**config.mk**
```make
export PLATFORM = asap7
export DESIGN_NAME = mapper_irq_unit_flat
export DESIGN_NICKNAME = d
export VERILOG_FILES = /design/src/rtl/mapper_irq_unit_if.sv /design/src/rtl/mapper_irq_unit.sv /design/src/flat_wrapper.sv
export SDC_FILE = /design/constraint.sdc
export NUM_CORES = 1
export LEC_CHECK = 0
export BUFFER_PORTS_ARGS = -buffer_cell BUFx4_ASAP7_75t_R
export CAP_MARGIN = 20
export CORE_UTILIZATION = 67
export CORNER = TC
export DETAILED_ROUTE_END_ITERATION = 12
export PLACE_DENSITY = 0.95
export SLEW_MARGIN = 40
export SYNTH_ARGS = -nofsm -noshare
export SYNTH_HDL_FRONTEND = slang
export SYNTH_SLANG_ARGS = --single-unit
```
**constraint.sdc**
```tcl
# times in ps, capacitances in fF
create_clock -name m2 -period 590 [get_ports m2]
set_input_delay 59 -clock m2 [delete_from_list [all_inputs] [get_ports m2]]
set_output_delay 59 -clock m2 [all_outputs]
set_load 3 [all_outputs]
```
**src/rtl/mapper_irq_unit_if.sv**
```systemverilog
// Register-write, ppu_a12 sample and irq/counter readback bundle between a mapper and mapper_irq_unit.
interface mapper_irq_unit_if #(
  parameter int CNT_WIDTH = 16
);
  logic                 reg_we;
  logic [2:0]           reg_sel;
  logic [7:0]           reg_data;
  logic                 ppu_a12;
  logic                 irq;
  logic [CNT_WIDTH-1:0] counter;

  modport master (
    output reg_we, reg_sel, reg_data, ppu_a12,
    input  irq, counter
  );

  modport slave (
    input  reg_we, reg_sel, reg_data, ppu_a12,
    output irq, counter
  );
endinterface

```
**src/rtl/mapper_irq_unit.sv**
```systemverilog
// Shared mapper IRQ counter (A12 scanline / CPU cycle / VRC prescaled); irq is registered one m2 after its event, writes never stall.
// `MAPPER_IRQ_A12_FILTER_EN adds a minimum ppu_a12 low-run filter before a rise counts as a scanline event.
module mapper_irq_unit #(
  parameter int CNT_WIDTH  = 16,
  parameter int A12_FILTER = 3,
  parameter int PRESCALE   = 341
) (
  input  logic              m2,
  input  logic              reset,
  mapper_irq_unit_if.slave  bus
);

  typedef enum logic [1:0] {
    MODE_A12  = 2'b00,
    MODE_CPU  = 2'b01,
    MODE_VRC  = 2'b10,
    MODE_HOLD = 2'b11
  } mode_e;

  localparam logic [CNT_WIDTH-1:0] CNT_MAX  = {CNT_WIDTH{1'b1}};
  localparam logic [CNT_WIDTH-1:0] CNT_ZERO = {CNT_WIDTH{1'b0}};
  localparam logic [CNT_WIDTH-1:0] CNT_ONE  = {{(CNT_WIDTH-1){1'b0}}, 1'b1};
  localparam logic signed [9:0]    PRE_INIT = 10'(PRESCALE);

  logic [CNT_WIDTH-1:0] counter_q, counter_d;
  logic [CNT_WIDTH-1:0] latch_q, latch_d;
  logic [4:0]           ctrl_q, ctrl_d;
  logic                 reload_flag_q, reload_flag_d;
  logic                 irq_q, irq_d;
  logic signed [9:0]    prescaler_q, prescaler_d;
  logic                 a12_prev_q;

  logic                 a12_event;
  logic                 cnt_wr;
  logic                 count_upd;
  logic                 irq_set;
  logic [CNT_WIDTH-1:0] count_val;
  logic signed [9:0]    presc_sub;
  logic [15:0]          latch16;
  logic [15:0]          cnt16;
  mode_e                mode;

  assign mode = mode_e'(ctrl_q[2:1]);

`ifdef MAPPER_IRQ_A12_FILTER_EN
  localparam int              LW     = (A12_FILTER < 1) ? 1 : $clog2(A12_FILTER + 1);
  localparam logic [LW-1:0]   LC_MAX = LW'(A12_FILTER);
  localparam logic [LW-1:0]   LC_ONE = LW'(1);
  logic [LW-1:0] low_cnt_q, low_cnt_d;

  // Length of the current low run, saturating once it is long enough to qualify a rise.
  always_comb begin
    low_cnt_d = low_cnt_q;
    if (bus.ppu_a12) begin
      low_cnt_d = '0;
    end else if (low_cnt_q != LC_MAX) begin
      low_cnt_d = low_cnt_q + LC_ONE;
    end
  end

  always_ff @(posedge m2) begin
    if (reset) low_cnt_q <= '0;
    else       low_cnt_q <= low_cnt_d;
  end

  assign a12_event = bus.ppu_a12 && !a12_prev_q && (low_cnt_q >= LC_MAX);
`else
  assign a12_event = bus.ppu_a12 && !a12_prev_q;
`endif

  always_comb begin
    counter_d     = counter_q;
    latch_d       = latch_q;
    ctrl_d        = ctrl_q;
    reload_flag_d = reload_flag_q;
    irq_d         = irq_q;
    prescaler_d   = prescaler_q;
    count_upd     = 1'b0;
    irq_set       = 1'b0;
    count_val     = counter_q;
    presc_sub     = prescaler_q - 10'sd3;
    latch16       = 16'(latch_q);
    cnt16         = 16'(counter_q);
    cnt_wr        = bus.reg_we && (bus.reg_sel inside {3'd4, 3'd5, 3'd6});

    case (mode)
      MODE_A12: begin
        if (a12_event) begin
          count_upd = 1'b1;
          count_val = (counter_q == CNT_ZERO || reload_flag_q) ? latch_q : counter_q - CNT_ONE;
          irq_set   = (count_val == CNT_ZERO) && ctrl_q[0];
        end
      end
      MODE_CPU: begin
        if (ctrl_q[0]) begin
          count_upd = 1'b1;
          if (ctrl_q[4]) begin
            irq_set   = (counter_q == CNT_MAX);
            count_val = counter_q + CNT_ONE;
          end else begin
            irq_set   = (counter_q == CNT_ZERO);
            count_val = counter_q - CNT_ONE;
          end
          if (irq_set && ctrl_q[3]) count_val = latch_q;
        end
      end
      MODE_VRC: begin
        if (ctrl_q[0]) begin
          prescaler_d = presc_sub;
          if (presc_sub <= 10'sd0) begin
            prescaler_d = presc_sub + PRE_INIT;
            count_upd   = 1'b1;
            irq_set     = (counter_q == CNT_MAX);
            count_val   = irq_set ? latch_q : counter_q + CNT_ONE;
          end
        end
      end
      default: ;
    endcase

    // A same-cycle counter write discards the whole count, irq included.
    if (count_upd && !cnt_wr) begin
      counter_d = count_val;
      if (mode == MODE_A12) reload_flag_d = 1'b0;
    end

    if (bus.reg_we) begin
      case (bus.reg_sel)
        3'd0: begin
          latch16[7:0] = bus.reg_data;
          latch_d      = latch16[CNT_WIDTH-1:0];
        end
        3'd1: begin
          latch16[15:8] = bus.reg_data;
          latch_d       = latch16[CNT_WIDTH-1:0];
        end
        3'd2: begin
          ctrl_d      = bus.reg_data[4:0];
          prescaler_d = PRE_INIT;
          if (!bus.reg_data[0]) irq_d = 1'b0;
        end
        3'd3: begin
          irq_d = 1'b0;
          if (mode == MODE_VRC) ctrl_d[0] = ctrl_q[3];
        end
        3'd4: begin
          cnt16[7:0] = bus.reg_data;
          counter_d  = cnt16[CNT_WIDTH-1:0];
        end
        3'd5: begin
          cnt16[15:8] = bus.reg_data;
          counter_d   = cnt16[CNT_WIDTH-1:0];
        end
        3'd6: begin
          reload_flag_d = 1'b1;
          counter_d     = CNT_ZERO;
        end
        default: ;
      endcase
    end

    if (irq_set && !cnt_wr) irq_d = 1'b1;
  end

  always_ff @(posedge m2) begin
    if (reset) begin
      counter_q     <= CNT_ZERO;
      latch_q       <= CNT_ZERO;
      ctrl_q        <= 5'd0;
      reload_flag_q <= 1'b0;
      irq_q         <= 1'b0;
      prescaler_q   <= PRE_INIT;
      a12_prev_q    <= 1'b0;
    end else begin
      counter_q     <= counter_d;
      latch_q       <= latch_d;
      ctrl_q        <= ctrl_d;
      reload_flag_q <= reload_flag_d;
      irq_q         <= irq_d;
      prescaler_q   <= prescaler_d;
      a12_prev_q    <= bus.ppu_a12;
    end
  end

  assign bus.irq     = irq_q;
  assign bus.counter = counter_q;

endmodule

```
**src/flat_wrapper.sv**
```systemverilog
// flat-port wrapper written by rule: the top's interface ports become plain ports
module mapper_irq_unit_flat 
#(
  parameter int CNT_WIDTH  = 16,
  parameter int A12_FILTER = 3,
  parameter int PRESCALE   = 341
)
  (m2, reset, bus_reg_we, bus_reg_sel, bus_reg_data, bus_ppu_a12, bus_irq, bus_counter);
  mapper_irq_unit_if #(.CNT_WIDTH(CNT_WIDTH)) bus_i ();
  input  logic m2;
  input  logic reset;
  input wire logic [$bits(bus_i.reg_we)-1:0] bus_reg_we;
  input wire logic [$bits(bus_i.reg_sel)-1:0] bus_reg_sel;
  input wire logic [$bits(bus_i.reg_data)-1:0] bus_reg_data;
  input wire logic [$bits(bus_i.ppu_a12)-1:0] bus_ppu_a12;
  output wire logic [$bits(bus_i.irq)-1:0] bus_irq;
  output wire logic [$bits(bus_i.counter)-1:0] bus_counter;
  assign bus_i.reg_we = bus_reg_we;
  assign bus_i.reg_sel = bus_reg_sel;
  assign bus_i.reg_data = bus_reg_data;
  assign bus_i.ppu_a12 = bus_ppu_a12;
  assign bus_irq = bus_i.irq;
  assign bus_counter = bus_i.counter;
  mapper_irq_unit #(.CNT_WIDTH(CNT_WIDTH), .A12_FILTER(A12_FILTER), .PRESCALE(PRESCALE)) u_core (.m2(m2), .reset(reset), .bus(bus_i));
endmodule
```
== Word-level counts from Yosys, hierarchy flattened ==
Cells that the tools add are included.

* Add/sub/neg operators: 4
* Reduce and logical (&&, ||, !) cells: 22
* Eq/ne operators: 13
* Magnitude comparators: 1
* Mux-type cells: 41
* Divide/modulo/power cells: 0
* Shifts and indexed selects: 0
* Multipliers: 0
* Bitwise logic cells: 2

{| class="wikitable"
|+ Operators by type and width
! cell !! count
|-
| 2-to-1 mux 16 bit || 10
|-
| case mux 16 bit (3 select lines) || 2
|-
| 2-to-1 mux 10 bit || 5
|-
| logical NOT 16 bit || 2
|-
| case mux 16 bit (2 select lines) || 1
|-
| 2-to-1 mux 1 bit || 19
|-
| adder 16 x 1 -> 16 bit, second input constant || 1
|-
| == test 16 bit, second input constant || 1
|-
| subtractor 16 x 1 -> 16 bit, second input constant || 1
|-
| AND reduction 3 bit || 4
|-
| adder 10 bit, second input constant || 1
|-
| <= comparator 10 x 1 -> 1 bit, second input constant || 1
|-
| subtractor 10 x 3 -> 10 bit, second input constant || 1
|-
| == test 3 bit, second input constant || 3
|-
| == test 3 x 2 -> 1 bit, second input constant || 2
|-
| logical AND 1 bit || 6
|-
| case mux 1 bit (3 select lines) || 2
|-
| nonzero test 3 bit || 2
|-
| inequality test 2 bit, second input constant || 2
|-
| case mux 1 bit (2 select lines) || 2
|-
| nonzero test 2 bit || 2
|-
| == test 3 x 1 -> 1 bit, second input constant || 1
|-
| logical NOT 3 bit || 1
|-
| inequality test 3 x 2 -> 1 bit, second input constant || 1
|-
| other kinds (8) || 10
|}

* Input port bits: 15
* Memories: 0
* Output and inout port bits: 17
* Register bits after elaboration: 50
* Bits in writable memories: 0
* ROM bits: 0
* Bits in latches: 0
* Word-level logic and storage cells: 93

== Longest topological paths before layout ==
Gate-level depths: netlist (run 1).

* Depth in word-level cells: 11
* Depth in mapped cells: 11
* Depth with buffers taken out: 7

== Worst setup path before layout (run 1) ==
No wires, ideal clock.

* Path kind: register to register
* Start point: reg u_core.counter_q[3], in the netlist u_core.bus.counter[3]
* End point: reg u_core.irq_q, in the netlist u_core.bus.irq
* Setup time: 20.1 ps
* Path slack: 226.9 ps
* Arrival time: 343.0 ps
* Cell stages (with the launch flop): 10
* Required time: 569.9 ps
* Cell sequence: DFFHQNx1 -> BUFx2 -> AND4x1 -> BUFx3 -> AND3x1 -> XNOR2x2 -> NAND2x1 -> OA211x2 -> AND5x1 -> OA211x2

* Word-level cells in the longest chain between the ends: 10
* Elaborated cells between the ends (all ways): 21
* Those cells by class: add/sub (1); eq/ne (2); mux (10); reduce/logical (8)

{| class="wikitable"
|+ RTL lines
! what !! RTL line !! source
|-
| from (decl) || mapper_irq_unit.sv:25 || <nowiki>logic [CNT_WIDTH-1:0] counter_q, counter_d;</nowiki>
|-
| from (signal assigned) || mapper_irq_unit.sv:175 || <nowiki>counter_q <= counter_d;</nowiki>
|-
| parallel branches: the longest is 6 deep, another holds subtractor 16 x 1 -> 16 bit || n/a ||
|-
| case mux 1 bit (3 select lines) (*) || mapper_irq_unit.sv:86 || <nowiki>case (mode)</nowiki>
|-
| logical AND 1 bit (*) || mapper_irq_unit.sv:162 || <nowiki>if (irq_set && !cnt_wr) irq_d = 1'b1;</nowiki>
|-
| inequality test 3 x 2 -> 1 bit (no line), or another cell as far along || n/a ||
|-
| AND reduction 3 bit (no line) || n/a ||
|-
| to (signal assigned) || mapper_irq_unit.sv:179 || <nowiki>irq_q <= irq_d;</nowiki>
|-
| to (decl) || mapper_irq_unit.sv:29 || <nowiki>logic irq_q, irq_d;</nowiki>
|}

Every way passes the cells marked *. The select of a mux whose other input is x is not followed.
A chain may end at the register's enable or synchronous reset.

== Worst setup path in the final report (run 1) ==
* Start point: reg u_core.counter_q[0], in the netlist u_core.bus.counter[0]
* End point: reg u_core.counter_q[1], in the netlist u_core.bus.counter[1]

* Word-level cells in the longest chain between the ends: 11
* Elaborated cells between the ends (all ways): 21
* Those cells by class: add/sub (2); eq/ne (1); mux (15); reduce/logical (3)

{| class="wikitable"
|+ RTL lines
! what !! RTL line !! source
|-
| parallel branches: the longest is 7 deep, another holds adder 16 x 1 -> 16 bit || n/a ||
|-
| case mux 16 bit (3 select lines) (*) || mapper_irq_unit.sv:86 ||
|-
| 2-to-1 mux 16 bit (*) || mapper_irq_unit.sv:122 || <nowiki>if (count_upd && !cnt_wr) begin</nowiki>
|-
| case mux 16 bit (3 select lines) || mapper_irq_unit.sv:128 || <nowiki>case (bus.reg_sel)</nowiki>
|-
| 2-to-1 mux 16 bit (*) || mapper_irq_unit.sv:127 || <nowiki>if (bus.reg_we) begin</nowiki>
|}

Marked as above.

==> summary.md, run 1 <==
| Metric | Value |
|---|---|
| Number of buffers created by CTS | `5` |
| Status | `finished clean` |
| Hold_ws | `11.4 ps` |
| Sequential fraction of the synthesis area | `19.4%` |
| Worst path depth | `8` |
| Global route overflow | `0` |
| Unrepaired setup endpoints after global routing | `no` |
| Switching power | `0.000133 W` |
| DRC Markers | `0` |
| Post-CTS sizing | `0` |
| Worst VDD drop | `2.18 mV` |
| Worst Setup End Kind | `flip-flop` |
| CP Cell Sequence | `BUFx3 -> OR4x1 -> OR3x1 -> OR3x2 -> NAND2x2 -> OR3x1 -> OA211x2 -> OA31x2` |
| Clock network power share | `15.0%` |
| WL/cell | `~2.7 um` |
| Setup Skew | `10.1 ps` |
| Hpwl dp | `1.35 mm` |
| Post-CTS Setup Bufs | `0` |
| Drt pass-1 iters | `4` |
| Worst hold stages | `2` |
| PD cells | `between 4000 and 5000 nW/um^2` |
| Area contributors post-synth | `DFFHQNx1 19%, OA211x2 7.8%, XNOR2x2 7.0%` |
| CTS tree | `done` |
| Final Util | `71.5%` |
| Final number of max-transition violations | `0` |
| # IOs | `32` |
| Worst skew pair latency | `around 66 ps` |
| Max incr delay on CP | `74 ps` |
| Cell count after placement | `701` |
| Area of the die | `roughly 160 um^2` |
| Sw Ratio | `39.1%` |
| Post-Syn Area | `between 70 and 80 um^2` |
| Synthesized area per cell | `0.117 um^2` |
| M4 Routed Length | `just under 400 um` |
| Hold Vio Cnt, Final | `0` |
| Worst R2R Path Depth | `8` |
| Post-DRT Antenna Nets | `0` |
| Vias in the first global route | `5815` |
| Synth top area share | `between 10% and 20%` |
| Relative slew slack | `40.4%` |
| Maxcap violations | `0` |
| Worst path slowest cell | `OR4x1` |
| Delay-heaviest family, CP | `simple AND/OR/NAND/NOR gates` |
| First-pass GRT wire length | `2.97 mm` |
| Startpoint types | `flip-flop` |
| Synth warn | `1` |
| CTS Hold Bufs | `0` |
| Final Net Count | `649` |
| Fraction of the cycle the final worst path needs | `75.8%` |
| ANT cells | `0` |
| Total Routing Usage GR | `around 14%` |
| Clock sink total | `50` |
| HP Class | `input port to flip-flop` |
| Die Wd | `12.6 um` |
| Crit path time final | `447 ps` |
| Row cnt | `38` |
| Pleak | `70.6 nW` |
| CP Max Fanout | `19` |
| DR vias | `6497` |
| Async SR Flop Fraction | `0%` |
| Syn Inst Count | `approximately 640` |
| Pin count of the biggest net entering global routing | `29` |
| PortBufs | `31` |
| Most used cell, CP | `OR3x1` |
| Root Buffer Master | `BUFx2` |
| Reg power frac | `35.0%` |
| Starting density of the core | `between 60% and 70%` |
| Synth Flop Type | `DFFHQNx1` |
| FF+latch count, synth | `50` |
| Die Ht | `12.6 um` |
| Htree depth | `2` |
| Comb power frac | `50.0%` |
| Layout cell share with drive strength beyond 1 | `35.7%` |
| Total power | `0.000340 W` |
| Worst-margin pin slew | `191 ps` |
| Power Internal | `0.000207 W` |
| Layout Area Growth over Synthesis | `2.82%` |
| M2 WL | `551 um` |
| Post-Syn Nets | `659` |
| Area leader, netlist | `DFFHQNx1` |
| WS Path Type | `flip-flop to flip-flop` |
| Reg clk slew, reported paths | `just under 60 ps` |
| Vias per cell | `between 9 and 10` |
| Setup TNS | `0 ps` |
| Worst Path Required | `640 ps` |
| M3 wire len | `895 um` |
| Non-Filler Instances | `711` |
| Number of library cell types mapped by synthesis | `40` |
| Buf/Inv on CP | `1` |
| Final setup fails | `0` |
| Iter 0 DRT Violations | `202` |
| Routed WL | `1.91 mm` |
| Worst Path Arrival | `497 ps` |
| GPL Wtd Cong | `about 0.63` |
| Max Fclk | `2240 MHz` |
| Clock buffer depth | `2` |
| Core Region | `108 um^2` |
-- Yosys cell counts (13+ instances only) --
cell      number
AOI21x1       21
AND2x2        36
AND4x1        20
AND3x1        36
OR4x1         13
INVx1         36
BUFx2         48
OR3x1         37
OA211x2       50
AO21x1        59
DFFHQNx1      50
NAND2x1       55
XNOR2x2       33
OA21x2        33
OR2x2         14
NOR2x1        21
-- placed cells by master, fill, tap and decap left out, types with 4 or more instances in the layout --
| cell type | instances |
|---|---|
| AO221x1 | 12 |
| XNOR2x2 | 33 |
| OA211x2 | 50 |
| AND4x1 | 20 |
| OR2x2 | 14 |
| AOI21x1 | 21 |
| OR5x1 | 4 |
| OAI21x1 | 9 |
| AND2x2 | 36 |
| AND5x1 | 7 |
| NOR3x1 | 4 |
| AOI221x1 | 5 |
| INVx1 | 36 |
| NOR2x1 | 21 |
| BUFx2 | 5 |
| OA21x2 | 33 |
| BUFx4 | 31 |
| AND3x1 | 36 |
| BUFx3 | 7 |
| OR4x1 | 13 |
| NAND2x1 | 55 |
| OR3x1 | 37 |
| AOI211x1 | 9 |
| DFFHQNx1 | 50 |
| AO21x1 | 59 |
-- layout make-up --
cell class,count,area (um^2)
Clock buffer,5,0.365
Timing Repair Buffer,38,3.78
Multi-Input combinational cell,503,54.4
Fill cell,525,30.8
Tap cell,76,2.22
Clock inverter,3,0.306
Sequential cell,50,14.6
Inverter,36,1.57
-- state kept, by name, summed over array words and instances (netlist names) --
name,count
u_core.a12_prev_q,1
u_core.bus.irq,1
u_core.bus.counter,16
u_core.reload_flag_q,1
u_core.prescaler_q,10
u_core.latch_q,16
u_core.ctrl_q,5
-- worst reg2reg max path, stage delays in order, from the launching register on --
cell and delay (ps):
DFFHQNx1 65, BUFx3 42, OR4x1 74, OR3x1 68, OR3x2 57, NAND2x2 45, OR3x1 30, OA211x2 27
OA31x2 26
-- through the flow --
stage	instance area (um^2)	setup slack, ps
global placement	76.4	157
detailed placement	76.4	146
finish	77.2	143
floorplan	75.1	227
global route	77.2	137
CTS	77.0	137
-- per-layer routing --
layer / part of all wire [%] / vias to the layer above / global-route usage, %
M1: - / 2330 / -
M2: 29 / 3290 / 32.5
M3: 47 / 774 / 28.2
M4: 20 / 103 / 5.18
M5: 3.9 / 0 / 3.54
M6: 0 / 0 / 0
M7: 0 / - / 0
-- path summary, 6_finish.rpt --
path,from,end,slack [ps]
setup reg to reg,u_core.bus.counter[0],u_core.bus.counter[1],143
hold reg to reg,u_core.prescaler_q[0],u_core.prescaler_q[0],83
hold / removal,bus_ppu_a12,u_core.a12_prev_q,11
setup / recovery,u_core.bus.counter[0],u_core.bus.counter[1],143
-- power by group through the flow --
stage | clock network [W] | logic [W] | registers [W]
after global routing | 0.0000537 | 0.000174 | 0.000119
final | 0.0000508 | 0.000170 | 0.000119
after global placement | 0 | 0.000164 | 0.000123
after floorplan | 0 | 0.000153 | 0.000115
after CTS | 0.0000506 | 0.000166 | 0.000118
after detailed placement | 0 | 0.000165 | 0.000123
-- cells by family (layout without fill, tap and decap cells) --
logic type	count (synthesis)	in the layout	synth area share [%]
DFF	50	50	19.4
xor gates and xnor gates	35	35	7.48
buffers and inverters	91	82	8.16
and+or+nand+nor	253	253	31.4
AOI/OAI and AO/OA	215	215	33.6
(Power assumes the default switching activity.)
==> inputs of run 2 (changes only) <==
ABC_AREA = 1   (was default)
CORE_UTILIZATION = 63   (was 67)
clock period = 449 ps   (was 590 ps; I/O delays follow)
==> summary.md, run 2 <==
| Metric | Value |
|---|---|
| WS Path Type | `flip-flop to flip-flop (unchanged)` |
| # IOs | `32 (unchanged)` |
| Area contributors post-synth | `DFFHQNx1 18%, AO21x1 13%, NAND2x1 10% (was DFFHQNx1 19%, OA211x2 7.8%, XNOR2x2 7.0%)` |
| Number of library cell types mapped by synthesis | `36 (was 40)` |
| Most common cell after layout, fill and taps aside | `AO21x1 (unchanged)` |
| Number of buffers created by CTS | `5 (unchanged)` |
| Pin count of the biggest net entering global routing | `25 (was 29)` |
| Reg clk slew, reported paths | `35 ps (was 59 ps)` |
| Async SR Flop Fraction | `0% (unchanged)` |
| CTS tree | `done (unchanged)` |
| Crit path time final | `405 ps (was 447 ps)` |
| M4 Routed Length | `319 um (was 386 um)` |
| Core Region | `125 um^2 (was 108 um^2)` |
| DP Area | `83.9 um^2 (was 76.4 um^2)` |
| Most frequent cells in the layout | `116 x AO21x1, 95 x NAND2x1, 72 x INVx1, 66 x OAI21x1, 63 x NOR2x1 (was 59 x AO21x1, 55 x NAND2x1, 50 x OA211x2, 50 x DFFHQNx1, 37 x OR3x1)` |
| Htree depth | `2 (unchanged)` |
| HP Class | `input port to flip-flop (unchanged)` |
| Post-Syn Nets | `764 (was 659)` |
| WL/cell | `2.37 um (was 2.68 um)` |
| Hpwl dp | `1.48 mm (was 1.35 mm)` |
| Setup TNS | `0 ps (unchanged)` |
| Max incr delay on CP | `94 ps (was 74 ps)` |
| Drt pass-1 iters | `4 (unchanged)` |
| Clock network power share | `20.9% (was 15.0%)` |
| Final instance area | `85.4 um^2 (was 77.2 um^2)` |
| Setup Skew | `5.45 ps (was 10.1 ps)` |
| Area of the die | `177 um^2 (was 158 um^2)` |
| Synthesized area per cell | `0.108 um^2 (was 0.117 um^2)` |
| Worst VDD drop | `3.02 mV (was 2.18 mV)` |
| Starting density of the core | `64.6% (was 69.5%)` |
| Worst Path Arrival | `459 ps (was 497 ps)` |
| Syn Inst Count | `749 (was 644)` |
| Routed WL | `2.01 mm (was 1.91 mm)` |
| Vias per cell | `8.02 (was 9.14)` |
| Switching power | `0.000200 W (was 0.000133 W)` |
| DR vias | `6787 (was 6497)` |
| Buf/Inv on CP | `2 (was 1)` |
| Most common cell in the netlist | `AO21x1 (unchanged)` |
| M3 wire len | `1.01 mm (was 895 um)` |
| Sw Ratio | `41.6% (was 39.1%)` |
| Final number of max-transition violations | `0 (unchanged)` |
| Post-CTS sizing | `0 (unchanged)` |
| Final setup fails | `0 (unchanged)` |
| Filler Cell Count | `576 (was 525)` |
| Post-Syn Area | `80.7 um^2 (was 75.1 um^2)` |
| FF+latch area | `14.6 um^2 (unchanged)` |
| Worst path slowest cell | `DFFHQNx1 (was OR4x1)` |
| Vias in the first global route | `6244 (was 5815)` |
| Global route overflow | `0 (unchanged)` |
| Power Internal | `0.000281 W (was 0.000207 W)` |
| Sequential fraction of the synthesis area | `18.1% (was 19.4%)` |
| Relative slew slack | `41.1% (was 40.4%)` |
| Worst skew pair latency | `64 ps (was 66 ps)` |
| Unrepaired setup endpoints after global routing | `no (unchanged)` |
| Hold Vio Cnt, Final | `0 (unchanged)` |
| Layout Area Growth over Synthesis | `5.86% (was 2.82%)` |
| Worst-margin pin slew | `188 ps (was 191 ps)` |
| PD cells | `5640 nW/um^2 (was 4400 nW/um^2)` |
| Clock sink total | `50 (unchanged)` |
| Row cnt | `41 (was 38)` |
| Max Fclk | `2470 MHz (was 2240 MHz)` |
| Pleak | `77.6 nW (was 70.6 nW)` |
| Fraction of the cycle the final worst path needs | `90.3% (was 75.8%)` |
| Worst Setup End Kind | `flip-flop (unchanged)` |
| Comb power frac | `47.2% (was 50.0%)` |
| Reg power frac | `31.9% (was 35.0%)` |
| FF+latch count, synth | `50 (unchanged)` |
| Post-CTS Setup Bufs | `0 (unchanged)` |
| Total Routing Usage GR | `13.8% (was 14.2%)` |
| Startpoint types | `flip-flop (unchanged)` |
| Worst Path Required | `502 ps (was 640 ps)` |
| PortBufs | `31 (unchanged)` |
| Layout cell share with drive strength beyond 1 | `25.7% (was 35.7%)` |
| CP Max Fanout | `16 (was 19)` |
| Synth top area share | `18.1% (was 19.4%)` |
| Clock buffer depth | `2 (unchanged)` |
| ANT cells | `0 (unchanged)` |
| Final Net Count | `778 (was 649)` |
| Maxcap violations | `0 (unchanged)` |
| Delay-heaviest family, CP | `simple AND/OR/NAND/NOR gates (unchanged)` |
| Status | `finished clean (unchanged)` |
| Synth Flop Type | `DFFHQNx1 (unchanged)` |
| Die Ht | `13.3 um (was 12.6 um)` |
| Synth warn | `1 (unchanged)` |
| CTS Hold Bufs | `0 (unchanged)` |
| First-pass GRT wire length | `3.13 mm (was 2.97 mm)` |
| Root Buffer Master | `BUFx4 (was BUFx2)` |
| GPL Wtd Cong | `0.663 (was 0.628)` |
| Post-DRT Antenna Nets | `0 (unchanged)` |
| DRC Markers | `0 (unchanged)` |
| Die Wd | `13.3 um (was 12.6 um)` |
| Area of the multi-input gates | `58.5 um^2 (was 54.4 um^2)` |
| Most frequent cells after synthesis | `116 x AO21x1, 95 x NAND2x1, 72 x INVx1 (was 59 x AO21x1, 55 x NAND2x1, 50 x DFFHQNx1, 50 x OA211x2, 48 x BUFx2)` |
| Area leader, netlist | `DFFHQNx1 (unchanged)` |
| CP Cell Sequence | `INVx2 -> AND3x1 -> AND2x2 -> NAND3x1 -> AOI21x1 -> BUFx6f -> AND2x2 -> OAI21x1 -> NAND2x1 -> OAI21x1 -> AOI21x1 (was BUFx3 -> OR4x1 -> OR3x1 -> OR3x2 -> NAND2x2 -> OR3x1 -> OA211x2 -> OA31x2)` |
| M2 WL | `618 um (was 551 um)` |
| Iter 0 DRT Violations | `200 (was 202)` |
==> run 2: changes by cell type after synthesis, moves of 25 or more <==
| cell | change |
|---|---|
| AO21x1 | +57 |
| AOI21x1 | +33 |
| INVx1 | +36 |
| NAND2x1 | +40 |
| NOR2x1 | +42 |
| OA211x2 | -31 |
| OAI21x1 | +57 |
| OR3x1 | -28 |
| XNOR2x2 | -32 |
| XOR2x2 | +25 |
==> run 2: cell type report <==
type / count / share of cell area (%)
Clock buffer: 6 / 1.11
Timing Repair Buffer: 48 / 5.65
Clock inverter: 2 / 0.307
Tap cell: 82 / 2.80
Multi-Input combinational cell: 574 / 68.5
Inverter: 84 / 4.59
Sequential cell: 50 / 17.1
==> run 2: path summary, 6_finish.rpt <==
check / startpoint / endpoint / slack (ps) / cells past startpoint
worst max-delay path: u_core.bus.counter[4] / u_core.bus.counter[4] / 44 / 11
worst min-delay path: bus_ppu_a12 / u_core.a12_prev_q / 3 / 2
worst min register to register: u_core.prescaler_q[9] / u_core.prescaler_q[9] / 64 / 2
worst max register to register: u_core.bus.counter[4] / u_core.bus.counter[4] / 44 / 11
==> run 2: metal layers <==
| layer | up-vias | part of all wire [%] | GRT usage (%) |
|---|---|---|---|
| M1 | 2519 | - | - |
| M2 | 3549 | 31 | 30.2 |
| M3 | 627 | 50 | 29.4 |
| M4 | 84 | 16 | 4.43 |
| M5 | 8 | 2.8 | 2.69 |
| M6 | 0 | 0.20 | 0 |
| M7 | - | 0 | 0 |
==> run 2: cells by family after synthesis <==
| logic type | Yosys count | share of synthesized area, % |
|---|---|---|
| compound gates | 292 | 37.8 |
| simple gates | 254 | 29.2 |
| flops | 50 | 18.1 |
| buf+inv | 125 | 9.45 |
| xor+xnor | 28 | 5.57 |
==> run 2: through the flow <==
step | setup slack [ps] | util, % | hold WS, ps | cells | power, W
after floorplan | 102 | - | 51.9 | 749 | 0.000353
after global placement | 58.2 | 67.1 | 63.0 | 836 | 0.000377
after detailed placement | 52.8 | 67.1 | 64.6 | 836 | 0.000382
after CTS | 54.1 | 68.1 | 4.75 | 844 | 0.000477
after global routing | 36.8 | 68.4 | 1.28 | 846 | 0.000491
final | 43.7 | 68.4 | 3.07 | 846 | 0.000482
==> run 2: power groups by stage <==
stage / logic, W / clock network (W) / registers (W)
4_1_cts: 0.000224 / 0.0000995 / 0.000153
3_3_place_gp: 0.000218 / 0 / 0.000159
3_5_place_dp: 0.000222 / 0 / 0.000159
5_1_grt: 0.000235 / 0.000102 / 0.000154
6_report: 0.000227 / 0.000100 / 0.000154
2_1_floorplan: 0.000201 / 0 / 0.000152
